File: src/rtl/data_mem_controller.sv
// data_mem_controller
// Multi-cycle data-memory access sequencer. Accepts a decoded load/store
// from the core, runs one valid/ready bus transaction with byte enables,
// returns sign/zero-extended load data and stalls the core until the
// access completes. Misaligned requests are rejected without bus activity
// and accesses that sit in ADDR+RDATA for TIMEOUT cycles are abandoned.
//
// Ports:
//   i_clk, i_rst_n      clock (rising edge), async active-low reset
//   i_memReq/Write      request and direction (1 = store), held while stalled
//   i_funct3            [1:0] size (byte/half/word/illegal), [2] zero-extend
//   i_addr, i_wdata     byte address and store data
//   o_stall             core holds its instruction
//   o_rdata/Valid       extended load data, one-cycle valid pulse
//   o_misaligned        one-cycle pulse, request rejected
//   o_busErr            one-cycle pulse, request timed out
//   o_bus*, i_bus*      bus request channel and read-data return
module data_mem_controller #(
    parameter int TIMEOUT = 255
) (
    input  logic        i_clk,
    input  logic        i_rst_n,
    input  logic        i_memReq,
    input  logic        i_memWrite,
    input  logic [2:0]  i_funct3,
    input  logic [31:0] i_addr,
    input  logic [31:0] i_wdata,
    output logic        o_stall,
    output logic [31:0] o_rdata,
    output logic        o_rdataValid,
    output logic        o_misaligned,
    output logic        o_busErr,
    output logic        o_busValid,
    input  logic        i_busReady,
    output logic        o_busWrite,
    output logic [31:0] o_busAddr,
    output logic [31:0] o_busWdata,
    output logic [3:0]  o_busBe,
    input  logic        i_busRvalid,
    input  logic [31:0] i_busRdata
);

    typedef enum logic [1:0] {IDLE, ADDR, RDATA, DONE} state_t;

    localparam logic [8:0] TMO = TIMEOUT[8:0];

    state_t      state;
    logic [7:0]  cnt;
    logic [1:0]  size_q;
    logic [1:0]  lane_q;
    logic        uns_q;

    logic        mis;
    logic        accept;
    logic [8:0]  cnt_inc;
    logic        tmo;
    logic [3:0]  be_n;
    logic [31:0] wd_n;
    logic [31:0] sh;
    logic [31:0] ext;

    assign mis = (i_funct3[1:0] == 2'b11) ||
                 (i_funct3[1:0] == 2'b01 && i_addr[0]) ||
                 (i_funct3[1:0] == 2'b10 && i_addr[1:0] != 2'b00);

    assign accept       = (state == IDLE) && i_memReq && !mis;
    assign o_misaligned = (state == IDLE) && i_memReq && mis;
    assign o_stall      = accept || (state == ADDR) || (state == RDATA);

    // Count includes the current cycle, so the TIMEOUT-th waiting cycle
    // without completion is the one that gives up.
    assign cnt_inc = {1'b0, cnt} + 9'd1;
    assign tmo     = cnt_inc >= TMO;

    // Lane-replicated store data and enables, computed from the request
    // and captured once at acceptance.
    always_comb begin
        be_n = 4'b1111;
        wd_n = i_wdata;
        case (i_funct3[1:0])
            2'b00: begin
                be_n = 4'b0001 << i_addr[1:0];
                wd_n = {4{i_wdata[7:0]}};
            end
            2'b01: begin
                be_n = i_addr[1] ? 4'b1100 : 4'b0011;
                wd_n = {2{i_wdata[15:0]}};
            end
            default: ;
        endcase
        if (!i_memWrite)
            be_n = 4'b0000;
    end

    // Alignment guarantees the low address bits select the lane directly
    // for both byte and half accesses.
    always_comb begin
        sh = i_busRdata >> {lane_q, 3'b000};
        case (size_q)
            2'b00:   ext = {{24{~uns_q & sh[7]}}, sh[7:0]};
            2'b01:   ext = {{16{~uns_q & sh[15]}}, sh[15:0]};
            default: ext = i_busRdata;
        endcase
    end

    always_ff @(posedge i_clk or negedge i_rst_n) begin
        if (!i_rst_n) begin
            state        <= IDLE;
            cnt          <= 8'd0;
            size_q       <= 2'b00;
            lane_q       <= 2'b00;
            uns_q        <= 1'b0;
            o_busValid   <= 1'b0;
            o_busWrite   <= 1'b0;
            o_busAddr    <= 32'd0;
            o_busWdata   <= 32'd0;
            o_busBe      <= 4'b0000;
            o_rdata      <= 32'd0;
            o_rdataValid <= 1'b0;
            o_busErr     <= 1'b0;
        end else begin
            o_rdataValid <= 1'b0;
            o_busErr     <= 1'b0;
            if (state == ADDR || state == RDATA)
                cnt <= tmo ? TMO[7:0] : cnt_inc[7:0];
            case (state)
                IDLE: begin
                    if (accept) begin
                        size_q     <= i_funct3[1:0];
                        lane_q     <= i_addr[1:0];
                        uns_q      <= i_funct3[2];
                        o_busWrite <= i_memWrite;
                        o_busAddr  <= {i_addr[31:2], 2'b00};
                        o_busWdata <= wd_n;
                        o_busBe    <= be_n;
                        o_busValid <= 1'b1;
                        cnt        <= 8'd0;
                        state      <= ADDR;
                    end
                end
                ADDR: begin
                    if (i_busReady) begin
                        o_busValid <= 1'b0;
                        state      <= o_busWrite ? DONE : RDATA;
                    end else if (tmo) begin
                        o_busValid <= 1'b0;
                        o_busErr   <= 1'b1;
                        state      <= DONE;
                    end
                end
                RDATA: begin
                    if (i_busRvalid) begin
                        o_rdata      <= ext;
                        o_rdataValid <= 1'b1;
                        state        <= DONE;
                    end else if (tmo) begin
                        o_busErr <= 1'b1;
                        state    <= DONE;
                    end
                end
                default: state <= IDLE;
            endcase
        end
    end

endmodule

File: config.mk
export PLATFORM = ihp-sg13g2
export DESIGN_NAME = data_mem_controller
export DESIGN_NICKNAME = d
export VERILOG_FILES = /design/src/rtl/data_mem_controller.sv
export SDC_FILE = /design/constraint.sdc
export NUM_CORES = 1
export LEC_CHECK = 0
export BUFFER_PORTS_ARGS = -buffer_cell sg13g2_buf_4
export CORE_UTILIZATION = 47
export CTS_CLUSTER_SIZE = 4
export DETAILED_ROUTE_END_ITERATION = 10
export PLACE_DENSITY = 0.79
export SYNTH_ARGS = -nofsm -noshare
export SYNTH_HDL_FRONTEND = slang
export SYNTH_SLANG_ARGS = --single-unit
File: constraint.sdc
create_clock -name i_clk -period 0.97 [get_ports i_clk]
set_input_delay 0.097 -clock i_clk [delete_from_list [all_inputs] [get_ports i_clk]]
set_output_delay 0.097 -clock i_clk [all_outputs]
set_load 0.1 [all_outputs]
==> impl_results.md, run 1 <==
* Initial Util at 0.477
* Period utilization at 1.25
* Die width at 184 microns
* Nets at 1046
* DR pass1 iterations at 5
* Fmax at 825 MHz
* DIE AREA at 33900 sq um
* RD Place Congestion at 0.610
* Worst slew pin tran at 0.257 ns
* CTS Root Cell: buf_8
* Tapcell Cnt at 0
* CP max stage delay at 0.19 ns
* Dpl cells at 784
* Detail-routed via count per cell at 5.95
* GRT Residual Overflow at 0
* Clock slew at reported path FFs at 0.02 ns
* Top sig layer: Metal5
* WL/cell at 32.0 microns
* Num CTS Buffers at 49
* Syn Inst Count at 502
* CTS tree: done
* Min Tclk post-route at 1.21 ns
* Max-fanout violation count at 1
* Worst hold stages at 3
* Min-delay src: i_busRdata[14]
* Setup WS post-layout at -0.242 ns
* Share of total power in combinational logic at 0.464
* DRC Markers at 0
* Sequential power share at 0.327
* Failing checks: max-fanout violations, negative setup slack
* Arrival time worst endpoint at 1.12 ns
* Synth Warn # at 1
* Clock power frac at 0.209
* Skew final at 0.00502 ns
* Worst rel slew slack at 0.898
* Internal at 0.0199 W
* Placed inst area at 14000 sq um
* CP max-delay cell: dfrbpq_2
* Reg2reg setup slack at -0.18 ns
* CORE AREA at 21900 sq um
* Post-DP HPWL at 20700 microns
* Leak at 501 nW
* CTS sink cnt at 117
* Fin util at 0.807
* Fin cells at 950
* Largest net degree at the start of global routing at 17
* Post-route ant nets at 0
* DR iter-0 viols at 361
* PwrDens at 1860 nW/um^2
* Main synth FF type: dfrbpq_1
* Row count at 39
* Critical R2R Capture: cnt[4]
* Metal2 WL at 16100 microns
* Critical path class: reg2out
* Outcome: finished with violations
* Power Total at 0.0328 W
* RSZ-0062 raised after global routing: yes
* Synth Cell Area at 10400 sq um
* Worst Hold Class: in2reg
* H-tree level count at 5
* Setup TNS at -9.93 ns
* Nature of the critical path endpoint: output port
* Diodes inserted at 0
* P_sw at 0.0129 W
* Finished Cell Area at 17600 sq um
* Worst path cell trace: nor3_2 -> buf_2 -> nand2_2 -> buf_8 -> nand2_2 -> buf_8
* I/O pin cnt at 211
* Setup Viol. Count Final at 109
* Clk buf depth at 3
* Switching portion of total power at 0.393
* Fin. Hold Viols at 0
* CP Launch Type: flop
* Count of final max-slew check failures at 0
* Crit path max fanout at 5
* Die Ht at 184 microns
* Initial antenna violation count at 0
* Total GRT Usage at 0.115
* Hold Path End: o_rdata[14]
* Buffers on Ports at 208
* Reg2Reg Launch Point: state[1]
* Max Cap Violations at 0
* Data required time of the worst path at 0.87 ns
* Sequential element share of the synthesized area at 0.549
* Routed vias at 5650
* Area delta synth->final at 69.0%
* Metal3 routed WL at 13100 microns
* Peak supply drop at 28.5 mV
* Yosys reg bits at 117
* First-pass GRT wire length at 43700 microns
* DRT Wirelength at 30400 microns
* Yosys cell types at 33
* Syn_area_per_cell at 20.8 sq um
* R2R depth at 7
* Clk Latency, worst-skew pair at 0.36 ns
* Vias in the first global route at 5836
* DR WL Metal4 at 1230 microns
* Share of post-route cells with drive strength above 1 at 0.366
## logic make-up (layout without fill, tap and decap cells)
kind of cell	count (synthesis)	after routing	share of synthesized area
AO/OA/AOI/OAI	87	87	0.0852
XOR/XNOR	7	7	0.00974
buffers and inverters	60	507	0.0610
flip-flops	117	117	0.549
multiplexers	107	107	0.188
other	1	2	0.000696
AND/OR/NAND/NOR	123	123	0.106
## repair_timing
item	CTS	global route
endpoints found under the setup margin	97	108
hold buffers	59	1
gates resized for setup	45	42
setup buffers	29	26
hold endpoints to repair	60	1
pin swaps	16	22
## layout make-up
cell class	count	area [sq um]
inverters	20	114
multi-input cells	324	4160
flip-flops and latches	117	5740
clock buffers	49	1500
fillers	678	4230
repair buffers	427	6040
tie cells	2	14.5
clock inverters	11	59.9
## state kept, by name, indices dropped and copies added, names as in the netlist
register / flops
o_busErr: 1
state: 2
o_busWdata: 32
o_busBe: 4
o_busAddr: 30
o_busWrite: 1
o_busValid: 1
uns_q: 1
cnt: 8
o_rdata: 32
lane_q: 2
o_rdataValid: 1
size_q: 2
## power groups by stage
| stage | logic [W] | clock network (W) | registers (W) |
|---|---|---|---|
| after floorplan | 0.00342 | 0 | 0.0170 |
| after detailed placement | 0.0139 | 0 | 0.0107 |
| after global placement | 0.0137 | 0 | 0.0107 |
| after CTS | 0.0146 | 0.00685 | 0.0107 |
| after global routing | 0.0157 | 0.00716 | 0.0109 |
| final | 0.0152 | 0.00687 | 0.0107 |
## cell usage after synthesis (all sizes together) (3+ instances only)
master | n | area [sq um]
a221oi | 9 | 131
inv | 20 | 114
xnor2 | 3 | 43.5
nand2 | 31 | 225
nor2b | 19 | 172
dfrbpq | 117 | 5730
xor2 | 4 | 58.1
nor2 | 8 | 61.7
a22oi | 20 | 217
buf | 40 | 523
a21o | 4 | 50.8
nand3b | 8 | 102
nand2b | 9 | 81.6
nand3 | 34 | 308
mux2 | 106 | 1920
nor3 | 5 | 45.4
nor4 | 3 | 43.5
a21oi | 25 | 227
o21ai | 29 | 263
## how the worst max path moves through the flow
stage | start | endpoint | slack (ns) | depth (start not counted)
after global routing | state[1] | o_stall | -0.31 | 6
after global placement | i_funct3[0] | cnt[0] | -0.14 | 7
final | state[1] | o_stall | -0.24 | 6
after floorplan | lane_q[0] | o_rdata[21] | -0.04 | 7
after detailed placement | i_addr[0] | o_busWdata[22] | -0.20 | 7
after CTS | state[0] | o_misaligned | -0.22 | 4
## layout by cell type (no fill, tap or decap), drive strengths merged
cell type | Yosys | routed
a21o | 4 | 4
a21oi | 25 | 25
a221oi | 9 | 9
a22oi | 20 | 20
and2 | 1 | 1
and3 | 1 | 1
buf | 40 | 416
dfrbpq | 117 | 117
dlygate4sd3 | 0 | 60
inv | 20 | 31
mux2 | 106 | 106
mux4 | 1 | 1
nand2 | 31 | 31
nand2b | 9 | 9
nand3 | 34 | 34
nand3b | 8 | 8
nand4 | 2 | 2
nor2 | 8 | 8
nor2b | 19 | 19
nor3 | 5 | 5
nor4 | 3 | 3
o21ai | 29 | 29
or2 | 1 | 1
or3 | 1 | 1
tielo | 1 | 2
xnor2 | 3 | 3
xor2 | 4 | 4
## critical path, delay by kind of cell (launching register included)
kind	cells	cell delay, ns
DFF	1	0.19
and+or+nand+nor	3	0.22
buffers and inverters	3	0.34
## metrics by stage
stage	setup slack (ns)	hold WS [ns]
finish	-0.242	0.0204
global route	-0.312	0.00629
CTS	-0.222	0.000597
detailed placement	-0.196	0.278
global placement	-0.138	0.277
floorplan	-0.0386	0.194
## per-layer routing
layer   vias to the layer above  track usage
Metal5                        -            0
Metal4                        2      0.00319
Metal3                      198        0.174
Metal2                     2672        0.294
Metal1                     2778            -
Note: power is estimated with default switching activity, not from simulation.
==> inputs of run 2 (changes only) <==
BUFFER_PORTS_ARGS = default   (was -buffer_cell sg13g2_buf_4)
CORE_UTILIZATION = 56   (was 47)
DONT_BUFFER_PORTS = 1   (was default)
PLACE_DENSITY = 0.78   (was 0.79)
==> impl_results.md, run 2 (synthesis gave the netlist of run 1 again) <==
* Metal3 routed WL at 13000 microns (-0.64%)
* RSZ-0062 raised after global routing: yes
* Share of post-route cells with drive strength above 1 at 0.277 (-0.0891)
* CP Launch Type: flop
* Fmax at 780 MHz (-5.5%)
* GRT Residual Overflow at 0 (unchanged)
* CORE AREA at 18000 sq um (-18%)
* PwrDens at 1920 nW/um^2 (+3.2%)
* Leak at 342 nW (-32%)
* DR iter-0 viols at 626 (+73%)
* CP max stage delay at 0.20 ns (about the same)
* DRT Wirelength at 33300 microns (+9.4%)
* DR pass1 iterations at 5 (unchanged)
* Nets at 933 (-11%)
* Number of fill cells at 467 (-31%)
* CP max-delay cell: dfrbpq_2
* Vias in the first global route at 5312 (-9.0%)
* Clk buf depth at 3 (unchanged)
* Clock slew at reported path FFs at 0.04 ns (+0.02 ns)
* Total GRT Usage at 0.125 (+0.0108)
* Most common cell after layout, fill and taps aside: buf_4
* Nature of the critical path endpoint: output port
* Area delta synth->final at 50.0%
* Setup Viol. Count Final at 101 (-7.3%)
* Routed vias at 5767 (+2.1%)
* Post-route ant nets at 0 (unchanged)
* First-pass GRT wire length at 41300 microns (-5.5%)
* Setup WS post-layout at -0.313 ns (-0.0703 ns)
* Num CTS Buffers at 49 (unchanged)
* DIE AREA at 29400 sq um (-13%)
* Metal2 WL at 17500 microns (+8.3%)
* Critical path class: reg2out
* Outcome: finished with violations
* Worst path cell trace: nor3_2 -> buf_2 -> buf_8 -> nor2b_2 -> buf_8
* CTS sink cnt at 117 (unchanged)
* Setup TNS at -13.71 ns (-3.78 ns)
* CTS Root Cell: buf_4
* Tapcell Cnt at 0 (unchanged)
* Die width at 171 microns (-6.8%)
* Commonest cells after routing, fill and taps aside: 122 x buf_4, 110 x dfrbpq_1, 106 x mux2_1
* Initial antenna violation count at 0 (unchanged)
* DRC Markers at 0 (unchanged)
* Clk Latency, worst-skew pair at 0.42 ns (+0.06 ns)
* CTS tree: done
* Critical path's most frequent cell: buf_8
* Worst rel slew slack at 0.906 (+0.00804)
* Period utilization at 1.32 (+0.0724)
* Detail-routed via count per cell at 6.89 (+16%)
* Arrival time worst endpoint at 1.19 ns (+0.07 ns)
* Die Ht at 171 microns (-6.8%)
* Fin cells at 837 (-12%)
* I/O pin cnt at 211 (unchanged)
* RD Place Congestion at 0.598 (-2.0%)
* Buffers on Ports at 0 (-100%)
* Fin. Hold Viols at 117 (+117)
* Worst Hold Class: in2async
* Count of final max-slew check failures at 0 (unchanged)
* WHS at -0.221 ns (-0.242 ns)
* Data required time of the worst path at 0.87 ns (about the same)
* Power Total at 0.0301 W (-8.5%)
* Dpl cells at 643 (-18%)
* Crit path max fanout at 2 (-3)
* Largest regs: o_busWdata (32), o_rdata (32), o_busAddr (30)
* H-tree level count at 5 (unchanged)
* Diodes inserted at 0 (unchanged)
* Peak supply drop at 13.9 mV (-51%)
* Min Tclk post-route at 1.28 ns (+0.0703 ns)
* Max-fanout violation count at 1 (unchanged)
* Initial Util at 0.581 (+0.103)
* DR WL Metal4 at 2810 microns (+130%)
* Largest net degree at the start of global routing at 118 (+101)
* Post-DP HPWL at 17600 microns (-15%)
* Row count at 35 (-10%)
* WL/cell at 39.8 microns (+24%)
* Worst slew pin tran at 0.237 ns (-0.0202 ns)
* Max Cap Violations at 0 (unchanged)
* Skew final at 0.0130 ns (+0.00796 ns)
* Failing checks: negative hold slack, max-fanout violations, negative setup slack
[run 2: layer usage]
metal   global-route usage  share of wire  vias to the layer above
Metal1                   -              -                     2540
Metal2               0.336           0.52                     2843
Metal3               0.176           0.39                      377
Metal4             0.00743          0.084                        7
Metal5                   0         0.0014                        -
[run 2: layout make-up]
type	instances	area [sq um]	area share
inverter	20	114	0.00731
multi-input combinational	324	4110	0.263
sequential	117	5740	0.367
tie	2	14.5	0.000928
clock inverter	11	59.9	0.00383
clock buffer	49	856	0.0547
timing repair buffer	314	4750	0.303
[run 2: worst max-delay path: cells and delay by family (launching register included)]
kind | cells | cell delay [ns]
buffers and inverters | 3 | 0.31
and+or+nand+nor | 2 | 0.25
DFF | 1 | 0.20
[run 2: worst paths after layout]
path	depth (start not counted)	end	slack (ns)	start
min in group i_clk	6	o_busValid	0.05	i_memReq
worst min-delay path	0	o_busAddr[21]	-0.22	i_rst_n
worst max-delay path	5	o_misaligned	-0.31	state[1]
max in group asynchronous	0	o_busAddr[26]	1.08	i_rst_n
worst min register to register	2	o_rdata[15]	0.31	o_rdata[15]
worst max register to register	7	o_busBe[1]	-0.21	state[1]
[run 2: per-stage QoR]
stage	instance area, sq um	utilization	setup slack, ns	hold slack, ns
global placement	11800	0.656	-0.0504	0.208
detailed placement	11800	0.656	-0.130	0.206
finish	15600	0.871	-0.313	-0.221
global route	15600	0.871	-0.378	-0.212
CTS	14800	0.823	-0.303	-0.189
floorplan	10500	-	-0.0386	0.194
[run 2: repair_timing]
action | CTS | global route
setup buffers | 20 | 7
resized for setup | 41 | 123
setup endpoints to repair | 102 | 201
hold buffers | 103 | 1
pin swaps | 14 | 15
endpoints found under the hold margin | 226 | 103
[run 2: where the power goes]
group	internal (W)	total, W	switching (W)
combinational	0.00517	0.0151	0.00993
clock	0.00248	0.00412	0.00164
sequential	0.00962	0.0108	0.00121
==> inputs of run 3 (changes only) <==
CORE_ASPECT_RATIO = 1.4   (was default)
CTS_CLUSTER_DIAMETER = 40   (was default)
SLEW_MARGIN = 10   (was default)
==> impl_results.md, run 3 (synthesis gave the netlist of run 1 again) <==
* Data required time of the worst path at 1.18 ns (+0.31 ns)
* Row count at 42 (+20%)
* Arrival time worst endpoint at 1.41 ns (+0.22 ns)
* Die width at 150 microns (-12%)
* Multi-input logic area at 4090 sq um (-0.40%)
* Post-route ant nets at 0 (unchanged)
* H-tree level count at 5 (unchanged)
* Reg2reg setup slack at -0.23 ns (-0.02 ns)
* Min Tclk post-route at 1.20 ns (-0.0836 ns)
* Total GRT Usage at 0.139 (+0.0142)
* Max-fanout violation count at 1 (unchanged)
* Fin. Hold Viols at 117 (unchanged)
* Most common cell after layout, fill and taps aside: buf_2
* I/O pin cnt at 211 (unchanged)
* DR iter-0 viols at 582 (-7.0%)
* RD Place Congestion at 0.596 (-0.28%)
* Internal at 0.0190 W (+9.7%)
* DR WL Metal4 at 3310 microns (+18%)
* CTS sink cnt at 117 (unchanged)
* Area delta synth->final at 52.6%
* DRT Wirelength at 33400 microns (+0.38%)
* Metal2 WL at 18200 microns (+4.3%)
* CTS Root Cell: buf_8
* Critical path class: reg2reg
* Fmax at 834 MHz (+7.0%)
* Die Ht at 197 microns (+15%)
* Outcome: finished with violations
* Period utilization at 1.24 (-0.0862)
* CP startpoint: lane_q[0]
* Clk Latency, worst-skew pair at 0.37 ns (-0.05 ns)
* Leak at 355 nW (+3.5%)
* Worst Hold Class: in2async
* Switching portion of total power at 0.408 (-0.0176)
* Clk buf depth at 3 (unchanged)
* Initial antenna violation count at 0 (unchanged)
* Commonest cells after routing, fill and taps aside: 128 x buf_2, 114 x dfrbpq_1, 106 x mux2_1
* Nets at 932 (-0.11%)
* P_sw at 0.0130 W (+2.1%)
* GRT Residual Overflow at 0 (unchanged)
* Clock slew at reported path FFs at 0.03 ns (about the same)
* Finished Cell Area at 15900 sq um (+1.8%)
* CTS tree: done
* Setup WS post-layout at -0.229 ns (+0.0836 ns)
* Nature of the critical path endpoint: flop
* Skew final at 0.0147 ns (+0.00171 ns)
* RSZ-0062 raised after global routing: yes
* Initial Util at 0.573 (-0.00769)
* Largest net degree at the start of global routing at 118 (unchanged)
* Setup TNS at -10.43 ns (+3.28 ns)
* Reg2Reg Launch Point: lane_q[0]
* Hold Buf Count CTS at 103 (unchanged)
* CP Launch Type: flop
* WHS at -0.161 ns (+0.0604 ns)
* Critical R2R Capture: o_rdata[29]
* WL/cell at 40.0 microns (+0.50%)
* R2R depth at 6 (-1)
* Count of final max-slew check failures at 0 (unchanged)
* PwrDens at 2010 nW/um^2 (+4.6%)
* Metal3 routed WL at 11800 microns (-9.1%)
* Failing checks: negative hold slack, max-fanout violations, negative setup slack
* DRC Markers at 0 (unchanged)
* Register Area at 5740 sq um (-0.13%)
* Share of post-route cells with drive strength above 1 at 0.280 (+0.00272)
* DIE AREA at 29500 sq um (+0.46%)
* Worst rel slew slack at 0.835 (-0.0709)
* Sequential power share at 0.333 (-0.027)
* Tapcell Cnt at 0 (unchanged)
* Num CTS Buffers at 49 (unchanged)
* Fin util at 0.874 (+0.00361)
* Share of total power in combinational logic at 0.447 (-0.056)
* Worst slew pin tran at 0.415 ns (+0.178 ns)
* Number of fill cells at 449 (-3.9%)
* Largest regs: o_busWdata (32), o_rdata (32), o_busAddr (30)
* Peak supply drop at 39.4 mV (+180%)
* Setup Viol. Count Final at 103 (+2.0%)
* DR pass1 iterations at 4 (-1)
* Routed vias at 5827 (+1.0%)
* CORE AREA at 18200 sq um (+1.3%)
* Post-DP HPWL at 18300 microns (+3.9%)
* Placed inst area at 11800 sq um (+0.22%)
* First-pass GRT wire length at 45200 microns (+9.2%)
* Detail-routed via count per cell at 6.97 (+1.2%)
* Vias in the first global route at 5436 (+2.3%)
* Diodes inserted at 0 (unchanged)
* Crit path max fanout at 6 (+4)
* Clock power frac at 0.220 (+0.083)
* Max Cap Violations at 0 (unchanged)
* Buffers on Ports at 0 (unchanged)
-- run 3: cell types whose count changed in the layout (fill, tap and decap cells not counted), moves of 2 or more --
cell	before	now
buf_8	50	57
dlygate4sd3_1	104	102
buf_2	31	128
nand2_1	27	29
buf_16	7	30
nand2_2	4	2
buf_1	49	39
dfrbpq_2	7	3
a21oi_2	2	0
buf_4	122	5
a21oi_1	23	25
dfrbpq_1	110	114
-- run 3: worst max-delay path by stage --
stage,slack (ns),end,depth (start not counted)
floorplan,-0.04,o_rdata[21],7
detailed placement,-0.11,o_rdata[8],5
global placement,-0.07,o_rdata[8],5
CTS,-0.20,o_misaligned,4
global route,-0.27,o_stall,5
finish,-0.23,o_rdata[29],6
-- run 3: per-stage QoR --
step           total power (W)  setup WS (ns)  cells
2_1_floorplan           0.0204        -0.0386    503
4_1_cts                 0.0309         -0.195    819
5_1_grt                 0.0328         -0.268    836
6_report                0.0320         -0.229    836
3_5_place_dp            0.0233         -0.111    647
3_3_place_gp            0.0230        -0.0745    647
-- run 3: what timing repair did --
item                                    4_1_cts  5_1_grt
endpoints found under the setup margin       77      104
endpoints found under the hold margin       225       97
pin swaps                                    14       14
setup buffers                                12       20
gates resized for setup                      36       43
-- run 3: final cells by class --
type | count | area share
multi-input cells | 324 | 0.257
flip-flops and latches | 117 | 0.360
repair buffers | 313 | 0.276
clock inverters | 11 | 0.00376
inverters | 20 | 0.00718
tie cells | 2 | 0.000912
clock buffers | 49 | 0.0945
-- run 3: power by group through the flow --
stage / Clock, W / Combinational, W / Sequential (W)
2_1_floorplan: 0 / 0.00342 / 0.0170
3_3_place_gp: 0 / 0.0126 / 0.0104
3_5_place_dp: 0 / 0.0128 / 0.0105
4_1_cts: 0.00689 / 0.0134 / 0.0105
5_1_grt: 0.00728 / 0.0147 / 0.0108
6_report: 0.00703 / 0.0143 / 0.0107
-- run 3: worst max-delay path, cell delays in order, from the launching register on --
cell and delay [ns]:
dfrbpq_2 0.23, mux2_1 0.19, mux4_1 0.21, nand3_1 0.07, buf_4 0.13, buf_8 0.08
nand3_1 0.13
-- run 3: metal layers --
| metal | vias up | global-route usage | part of all wire |
|---|---|---|---|
| Metal2 | 2833 | 0.379 | 0.55 |
| Metal4 | 23 | 0.0221 | 0.099 |
| Metal5 | - | 0 | 0.0031 |
| Metal3 | 430 | 0.178 | 0.35 |
| Metal1 | 2541 | - | - |
